<file path="src/rtl/mdio_phy_responder.sv">
// mdio_phy_responder
// PHY-side MDIO management responder for Clause 22 frames, with Clause 45
// MMD indirect access through registers 13/14. MDC and MDIO are sampled in
// the system clock domain; all MDIO drive changes are registered.

module mdio_phy_responder #(
  parameter logic [4:0]  PHY_ADDR  = 5'd0,
  parameter int          PRE_MIN   = 32,
  parameter logic [15:0] REG0_INIT = 16'h1140,
  parameter logic [15:0] REG9_INIT = 16'h0300
) (
  input  logic        clock,
  input  logic        reset,
  input  logic        mdc,
  input  logic        mdio_in,
  output logic        mdio_out,
  output logic        mdio_oe,
  input  logic [15:0] phy_status,
  output logic [15:0] reg9_out,
  output logic [15:0] mmd_ctl_skew,
  output logic [15:0] mmd_rxd_skew,
  output logic [15:0] mmd_txd_skew,
  output logic [15:0] mmd_clk_skew,
  output logic        wr_strobe,
  output logic [4:0]  wr_addr
);

  localparam int               PRE_W   = $clog2(PRE_MIN + 1);
  localparam logic [PRE_W-1:0] PRE_SAT = PRE_W'(PRE_MIN);

  // Register numbers with special behaviour.
  localparam logic [4:0] REG_MMD_CTL  = 5'd13;
  localparam logic [4:0] REG_MMD_DATA = 5'd14;
  localparam logic [4:0] REG_STATUS   = 5'd31;

  // Only this MMD device is backed by storage.
  localparam logic [4:0] MMD_DEV      = 5'd2;

  typedef enum logic [2:0] {
    S_PREAMBLE,
    S_ST,
    S_OP,
    S_PHYAD,
    S_REGAD,
    S_TA1,
    S_TA2,
    S_DATA
  } state_e;

  // Synchroniser and edge-detect flops.
  logic mdc_meta_q, mdc_sync_q, mdc_prev_q;
  logic mdio_meta_q, mdio_sync_q;

  // Frame parser state.
  state_e           state_q, state_d;
  logic [PRE_W-1:0] pre_cnt_q, pre_cnt_d;
  logic [3:0]       bit_cnt_q, bit_cnt_d;
  logic             op_first_q, op_first_d;
  logic             is_read_q, is_read_d;
  logic             selected_q, selected_d;
  logic [4:0]       regad_q, regad_d;
  logic [15:0]      shift_q, shift_d;

  // Pad and write-notification outputs.
  logic             mdio_out_q, mdio_out_d;
  logic             mdio_oe_q, mdio_oe_d;
  logic             wr_strobe_q, wr_strobe_d;
  logic [4:0]       wr_addr_q, wr_addr_d;

  // Clause 22 register file and MMD device 2 storage.
  logic [15:0]      regs_q [32];
  logic [15:0]      regs_d [32];
  logic [15:0]      mmd_q  [16];
  logic [15:0]      mmd_d  [16];
  logic [3:0]       ptr_q, ptr_d;

  // Combinational helpers.
  logic             mdc_rise;
  logic             mdio_bit;
  logic [4:0]       full5;
  logic [15:0]      wr_data;
  logic [15:0]      rd_word;
  logic [1:0]       mmd_func;
  logic             mmd_dev_ok;

  assign mdc_rise   = mdc_sync_q & ~mdc_prev_q;
  assign mdio_bit   = mdio_sync_q;
  assign full5      = {shift_q[3:0], mdio_bit};
  assign wr_data    = {shift_q[14:0], mdio_bit};
  assign mmd_func   = regs_q[REG_MMD_CTL][15:14];
  assign mmd_dev_ok = (regs_q[REG_MMD_CTL][4:0] == MMD_DEV);

  // Two-flop synchronisers for MDC and MDIO, plus the previous MDC level.
  always_ff @(posedge clock or posedge reset) begin
    if (reset) begin
      mdc_meta_q  <= 1'b0;
      mdc_sync_q  <= 1'b0;
      mdc_prev_q  <= 1'b0;
      mdio_meta_q <= 1'b1;
      mdio_sync_q <= 1'b1;
    end else begin
      // NOTE: every sequential assignment uses <= so all flops update from
      // pre-edge values; blocking here would collapse the synchroniser chain.
      mdc_meta_q  <= mdc;
      mdc_sync_q  <= mdc_meta_q;
      mdc_prev_q  <= mdc_sync_q;
      mdio_meta_q <= mdio_in;
      mdio_sync_q <= mdio_meta_q;
    end
  end

  // Read word selected by the register address completing this edge.
  always_comb begin
    rd_word = '0;
    case (full5)
      REG_STATUS: rd_word = phy_status;
      REG_MMD_DATA: begin
        if (!mmd_dev_ok)             rd_word = '0;
        else if (mmd_func == 2'b00)  rd_word = {12'h000, ptr_q};
        else                         rd_word = mmd_q[ptr_q];
      end
      default: rd_word = regs_q[full5];
    endcase
  end

  // Frame FSM next state, MDIO drive and register-file updates.
  always_comb begin
    // NOTE: every variable gets its hold value first, so no path through the
    // case below can leave one unassigned and infer a latch.
    state_d     = state_q;
    pre_cnt_d   = pre_cnt_q;
    bit_cnt_d   = bit_cnt_q;
    op_first_d  = op_first_q;
    is_read_d   = is_read_q;
    selected_d  = selected_q;
    regad_d     = regad_q;
    shift_d     = shift_q;
    mdio_out_d  = mdio_out_q;
    mdio_oe_d   = mdio_oe_q;
    wr_strobe_d = 1'b0;
    wr_addr_d   = wr_addr_q;
    regs_d      = regs_q;
    mmd_d       = mmd_q;
    ptr_d       = ptr_q;

    // Soft-reset bit is visible for one clock after a write, then clears.
    if (regs_q[0][15]) regs_d[0][15] = 1'b0;

    if (mdc_rise) begin
      case (state_q)
        S_PREAMBLE: begin
          if (mdio_bit) begin
            if (pre_cnt_q < PRE_SAT) pre_cnt_d = pre_cnt_q + 1'b1;
          end else begin
            if (pre_cnt_q >= PRE_SAT) state_d = S_ST;
            pre_cnt_d = '0;
          end
        end

        S_ST: begin
          bit_cnt_d = '0;
          pre_cnt_d = '0;
          state_d   = mdio_bit ? S_OP : S_PREAMBLE;
        end

        S_OP: begin
          if (bit_cnt_q == 4'd0) begin
            op_first_d = mdio_bit;
            bit_cnt_d  = 4'd1;
          end else if (op_first_q != mdio_bit) begin
            // 10 = read, 01 = write: the first bit tells them apart.
            is_read_d = op_first_q;
            bit_cnt_d = '0;
            state_d   = S_PHYAD;
          end else begin
            pre_cnt_d = '0;
            state_d   = S_PREAMBLE;
          end
        end

        S_PHYAD: begin
          shift_d = wr_data;
          if (bit_cnt_q == 4'd4) begin
            selected_d = (full5 == PHY_ADDR);
            bit_cnt_d  = '0;
            state_d    = S_REGAD;
          end else begin
            bit_cnt_d = bit_cnt_q + 1'b1;
          end
        end

        S_REGAD: begin
          shift_d = wr_data;
          if (bit_cnt_q == 4'd4) begin
            regad_d   = full5;
            bit_cnt_d = '0;
            state_d   = S_TA1;
            if (selected_q && is_read_q) begin
              // Latch the read word and take the bus with a 0 for turnaround.
              shift_d    = rd_word;
              mdio_oe_d  = 1'b1;
              mdio_out_d = 1'b0;
              if (full5 == REG_MMD_DATA && mmd_dev_ok && mmd_func == 2'b10)
                ptr_d = ptr_q + 1'b1;
            end
          end else begin
            bit_cnt_d = bit_cnt_q + 1'b1;
          end
        end

        S_TA1: begin
          state_d = S_TA2;
        end

        S_TA2: begin
          if (selected_q && is_read_q) begin
            mdio_out_d = shift_q[15];
            shift_d    = {shift_q[14:0], 1'b0};
          end
          bit_cnt_d = '0;
          state_d   = S_DATA;
        end

        S_DATA: begin
          if (is_read_q) begin
            if (selected_q) begin
              if (bit_cnt_q == 4'd15) begin
                mdio_oe_d  = 1'b0;
                mdio_out_d = 1'b1;
              end else begin
                mdio_out_d = shift_q[15];
                shift_d    = {shift_q[14:0], 1'b0};
              end
            end
          end else begin
            shift_d = wr_data;
          end

          if (bit_cnt_q == 4'd15) begin
            bit_cnt_d = '0;
            pre_cnt_d = '0;
            state_d   = S_PREAMBLE;
            if (selected_q && !is_read_q) begin
              wr_strobe_d = 1'b1;
              wr_addr_d   = regad_q;
              case (regad_q)
                REG_STATUS: begin
                  // Live status register: writes are acknowledged but dropped.
                end
                REG_MMD_CTL: regs_d[REG_MMD_CTL] = wr_data & 16'hC01F;
                REG_MMD_DATA: begin
                  if (mmd_dev_ok) begin
                    if (mmd_func == 2'b00) begin
                      ptr_d = wr_data[3:0];
                    end else begin
                      mmd_d[ptr_q] = wr_data;
                      if (mmd_func[1]) ptr_d = ptr_q + 1'b1;
                    end
                  end
                end
                default: regs_d[regad_q] = wr_data;
              endcase
            end
          end else begin
            bit_cnt_d = bit_cnt_q + 1'b1;
          end
        end

        default: begin
          pre_cnt_d = '0;
          state_d   = S_PREAMBLE;
        end
      endcase
    end
  end

  // Frame state, pad drive and write-notification registers.
  always_ff @(posedge clock or posedge reset) begin
    if (reset) begin
      state_q     <= S_PREAMBLE;
      pre_cnt_q   <= '0;
      bit_cnt_q   <= '0;
      op_first_q  <= 1'b0;
      is_read_q   <= 1'b0;
      selected_q  <= 1'b0;
      regad_q     <= '0;
      shift_q     <= '0;
      mdio_out_q  <= 1'b1;
      mdio_oe_q   <= 1'b0;
      wr_strobe_q <= 1'b0;
      wr_addr_q   <= '0;
    end else begin
      state_q     <= state_d;
      pre_cnt_q   <= pre_cnt_d;
      bit_cnt_q   <= bit_cnt_d;
      op_first_q  <= op_first_d;
      is_read_q   <= is_read_d;
      selected_q  <= selected_d;
      regad_q     <= regad_d;
      shift_q     <= shift_d;
      mdio_out_q  <= mdio_out_d;
      mdio_oe_q   <= mdio_oe_d;
      wr_strobe_q <= wr_strobe_d;
      wr_addr_q   <= wr_addr_d;
    end
  end

  // Register file and MMD storage.
  always_ff @(posedge clock or posedge reset) begin
    if (reset) begin
      // NOTE: the storage is reset rather than left uninitialised because
      // every register has a defined power-on value seen by the station.
      for (int i = 0; i < 32; i++) regs_q[i] <= '0;
      regs_q[0] <= REG0_INIT;
      regs_q[9] <= REG9_INIT;
      for (int i = 0; i < 16; i++) mmd_q[i] <= '0;
      ptr_q <= '0;
    end else begin
      regs_q <= regs_d;
      mmd_q  <= mmd_d;
      ptr_q  <= ptr_d;
    end
  end

  assign mdio_out     = mdio_out_q;
  assign mdio_oe      = mdio_oe_q;
  assign wr_strobe    = wr_strobe_q;
  assign wr_addr      = wr_addr_q;
  assign reg9_out     = regs_q[9];
  assign mmd_ctl_skew = mmd_q[4];
  assign mmd_rxd_skew = mmd_q[5];
  assign mmd_txd_skew = mmd_q[6];
  assign mmd_clk_skew = mmd_q[8];

endmodule

</file>
<file path="config.mk">
export PLATFORM = asap7
export DESIGN_NAME = mdio_phy_responder
export DESIGN_NICKNAME = d
export VERILOG_FILES = /design/src/rtl/mdio_phy_responder.sv
export SDC_FILE = /design/constraint.sdc
export NUM_CORES = 2
export LEC_CHECK = 0
export ABC_AREA = 1
export ABC_CLOCK_PERIOD_IN_PS = 2830
export CORE_MARGIN = 3
export CORE_UTILIZATION = 64
export CORNER = BC
export DETAILED_ROUTE_END_ITERATION = 16
export DONT_BUFFER_PORTS = 1
export PLACE_DENSITY = 0.82
export SLEW_MARGIN = 20
export SYNTH_ARGS = -nofsm -noshare
export SYNTH_HDL_FRONTEND = slang
export SYNTH_SLANG_ARGS = --single-unit
</file>
<file path="constraint.sdc">
# times in ps, capacitances in fF
create_clock -name clock -period 2830 [get_ports clock]
set_input_delay 707.5 -clock clock [delete_from_list [all_inputs] [get_ports clock]]
set_output_delay 707.5 -clock clock [all_outputs]
set_load 2 [all_outputs]
</file>
==> results.md <==
- Hold Buf Count CTS: 0
- Distinct cells, synth: 39
- Antenna-violating nets left: 0
- Core area: 1020 um2
- Max Clk Rate: 1070 MHz
- Biggest fanout along the worst timing path: 60
- Maximum level of the CTS H-tree: 2
- Pin count of the biggest net entering global routing: 112
- Most area-hungry cell type in the Yosys netlist: DFFASRHQNx1_ASAP7_75t_R
- Global-route wire length before repair: 24500 um
- Fraction of registers with async set/reset: 1.00
- WL final: 16800 um
- Cell depth of the worst flop-to-flop path: 11
- Count of vias placed by the detailed router: 45600
- Final hold violation count: 0
- Crit end category: async pin
- Post-route setup slack: 1898 ps
- Post-synthesis average cell area: 0.148 um2
- Clock transition at the register clock pins on the worst setup and hold paths after CTS: 13 ps
- CTS buffer count: 41
- Fraction of the yosys area taken by sequential cells: 0.446
- Starting DRC count in detailed routing: 1430
- I/O pin total: 108
- Worst hold slack across all endpoints: 33.1 ps
- CTS Root Cell: BUFx8_ASAP7_75t_R
- Data required, critical path: 2890 ps
- Largest cells by area after synthesis: DFFASRHQNx1_ASAP7_75t_R (45%), OAI21x1_ASAP7_75t_R (18%), AO21x1_ASAP7_75t_R (5.7%), NAND3x1_ASAP7_75t_R (4.9%), BUFx2_ASAP7_75t_R (4.3%)
- Die X: 38.2 um
- Via-to-Cell Ratio: 8.73
- Most common cell after layout, fill and taps aside: OAI21x1_ASAP7_75t_R
- Synthesis Warnings: 1
- Count of buffers inserted at the top-level ports: 0
- Clock tree from TritonCTS: built
- 1st-pass router iterations: 4
- Post-synth top flop: DFFASRHQNx1_ASAP7_75t_R
- Nets: 4913
- Starting density of the core: 0.648
- Category of the critical setup timing path: in2async
- Synthesized area: 664 um2
- Final instance count without filler cells: 5219
- Data arrival time at the worst-slack endpoint: 992 ps
- RSZ-0062 raised after global routing: false
- Commonest non-fill, non-tap cells in the layout: OAI21x1_ASAP7_75t_R (1013), DFFASRHQNx1_ASAP7_75t_R (781), TIEHIx1_ASAP7_75t_R (781)
- Worst Hold Depth: 1
- Count of max-cap constraint violations: 0
- Antenna Diode Count: 0
- Filler instances: 5158
- Reported leakage power: 333 nW
- Placed Instance Area: 674 um2
- Die Outline Area: 1460 um2
- Largest clock skew in the final design: 13.1 ps
- Post-route DRC violation count: 0
- Final weighted congestion in routability-driven placement: 0.617
- Post_cts resized: 0
- Count of placed standard cells including taps: 5138
- Power after layout: 0.571 mW
- Critical path startpoint category: primary input
- Via count of the first global-routing pass: 38800
- Post-route setup TNS: 0 ps
- Shortest period the worst path allows: 932 ps
- Min-Delay Path Class: reg2reg
- Wire per inst: 3.22 um
- Fraction of the core area covered by cells at the end of the flow: 0.678
- Gr ovfl total: 0
- Overall fraction of global-route tracks in use: 0.133
- Vertical die dimension: 38.2 um
- Slew Limit Headroom: 0.209
- Clk buf depth: 3
- Number of instances in the synthesized netlist: 4496
- Number of buffers added for setup after CTS: 0
- Synthesis-stage register bit count: 781
- Share of post-route cells with drive strength above 1: 0.0609
- Sinks on Clock Net: 781
- Count of endpoints failing setup in the final report: 0
- Transition at the pin with the smallest max-transition slack: 253 ps
- Detailed Place HPWL: 10700 um
- Synth top area share: 0.446
- Layout area overhead: 4.52%
- Final Cell Area: 694 um2
- Floorplan row count: 118
- Power per unit of standard cell area: 823 nW/um2
- Post-Place Worst Slack: 1847 ps
- Slew Viols, Final: 0
- Clock network latency to the later pin of the worst-skew pair: 85 ps
- Fraction of the cycle the final worst path needs: 0.329
- Outcome: complete, no violations
- Maximum vdd ir drop: 0.000772 V
==> state kept, by name, summed over array words and instances (netlist names), 3 cells and up <==
register / count
mmd_rxd_skew: 16
ptr_q: 4
mmd_txd_skew: 16
shift_q: 16
pre_cnt_q: 6
bit_cnt_q: 4
state_q: 3
mmd_q: 192
wr_addr: 5
reg9_out: 16
regad_q: 5
regs_q: 453
mmd_ctl_skew: 16
mmd_clk_skew: 16
==> report_power, final <==
part           internal [mW]  total (mW)  switching, mW
Sequential             0.227       0.228       0.000492
Clock                  0.158       0.310          0.153
Combinational        0.00455      0.0332         0.0284
Total                  0.389       0.571          0.181
==> cell usage after synthesis (3+ instances only) <==
library cell / number
OAI21x1_ASAP7_75t_R: 1013
DFFASRHQNx1_ASAP7_75t_R: 781
INVx1_ASAP7_75t_R: 440
AO21x1_ASAP7_75t_R: 432
BUFx2_ASAP7_75t_R: 392
NOR2x1_ASAP7_75t_R: 287
NAND2x1_ASAP7_75t_R: 276
NAND3x1_ASAP7_75t_R: 204
AOI21x1_ASAP7_75t_R: 123
OAI22x1_ASAP7_75t_R: 87
BUFx3_ASAP7_75t_R: 81
AO22x1_ASAP7_75t_R: 55
AND2x2_ASAP7_75t_R: 51
AND3x1_ASAP7_75t_R: 49
AOI22x1_ASAP7_75t_R: 41
AOI211x1_ASAP7_75t_R: 29
OA21x2_ASAP7_75t_R: 28
OA22x2_ASAP7_75t_R: 18
OR5x1_ASAP7_75t_R: 15
NOR3x1_ASAP7_75t_R: 12
AND2x4_ASAP7_75t_R: 8
BUFx4_ASAP7_75t_R: 8
OR4x1_ASAP7_75t_R: 8
OR2x2_ASAP7_75t_R: 7
NOR2x2_ASAP7_75t_R: 6
XOR2x2_ASAP7_75t_R: 6
BUFx5_ASAP7_75t_R: 5
NAND2x2_ASAP7_75t_R: 5
AOI221x1_ASAP7_75t_R: 4
BUFx12f_ASAP7_75t_R: 4
BUFx4f_ASAP7_75t_R: 4
BUFx6f_ASAP7_75t_R: 4
NOR3x2_ASAP7_75t_R: 4
AND4x1_ASAP7_75t_R: 3
==> final cells by class <==
type | count | area, um2 | share of cell area
clock buffers | 58 | 15.6 | 0.0224
clock inverters | 15 | 1.75 | 0.00252
inverters | 442 | 19.5 | 0.0281
multi-input cells | 2774 | 310 | 0.446
flip-flops and latches | 781 | 296 | 0.427
well taps | 296 | 8.63 | 0.0124
tie cells | 781 | 34.2 | 0.0492
repair buffers | 72 | 8.43 | 0.0121
==> layer usage <==
metal  GRT usage  routed length, um
M4        0.0561               3540
M3         0.261               8010
M2         0.317               4900
M6             0                 24
M5        0.0171                315
M7             0                  2
==> worst max-delay path, cell delays in order <==
cell                 delay (ps)
INVx3_ASAP7_75t_R            28
BUFx16f_ASAP7_75t_R          32
BUFx3_ASAP7_75t_R            68
BUFx3_ASAP7_75t_R            63
==> logic make-up after synthesis <==
logic type | Yosys count | synth area share
compound gates | 1831 | 0.313
xor+xnor | 7 | 0.00169
buf+inv | 940 | 0.0882
flops | 781 | 0.446
other cells | 1 | 0.0000659
simple gates | 936 | 0.151
==> final timing paths <==
kind,from,to,slack [ps]
worst min-delay path,mdio_meta_q,mdio_bit,33
min in group asynchronous,reset,regs_q[138],627
max in group clock,mmd_rxd_skew[0],mmd_rxd_skew[0],1970
worst min register to register,mdio_meta_q,mdio_bit,33
worst max-delay path,reset,reg9_out[8],1898
worst max register to register,shift_q[0],shift_q[5],2326
(Power assumes the default switching activity.)
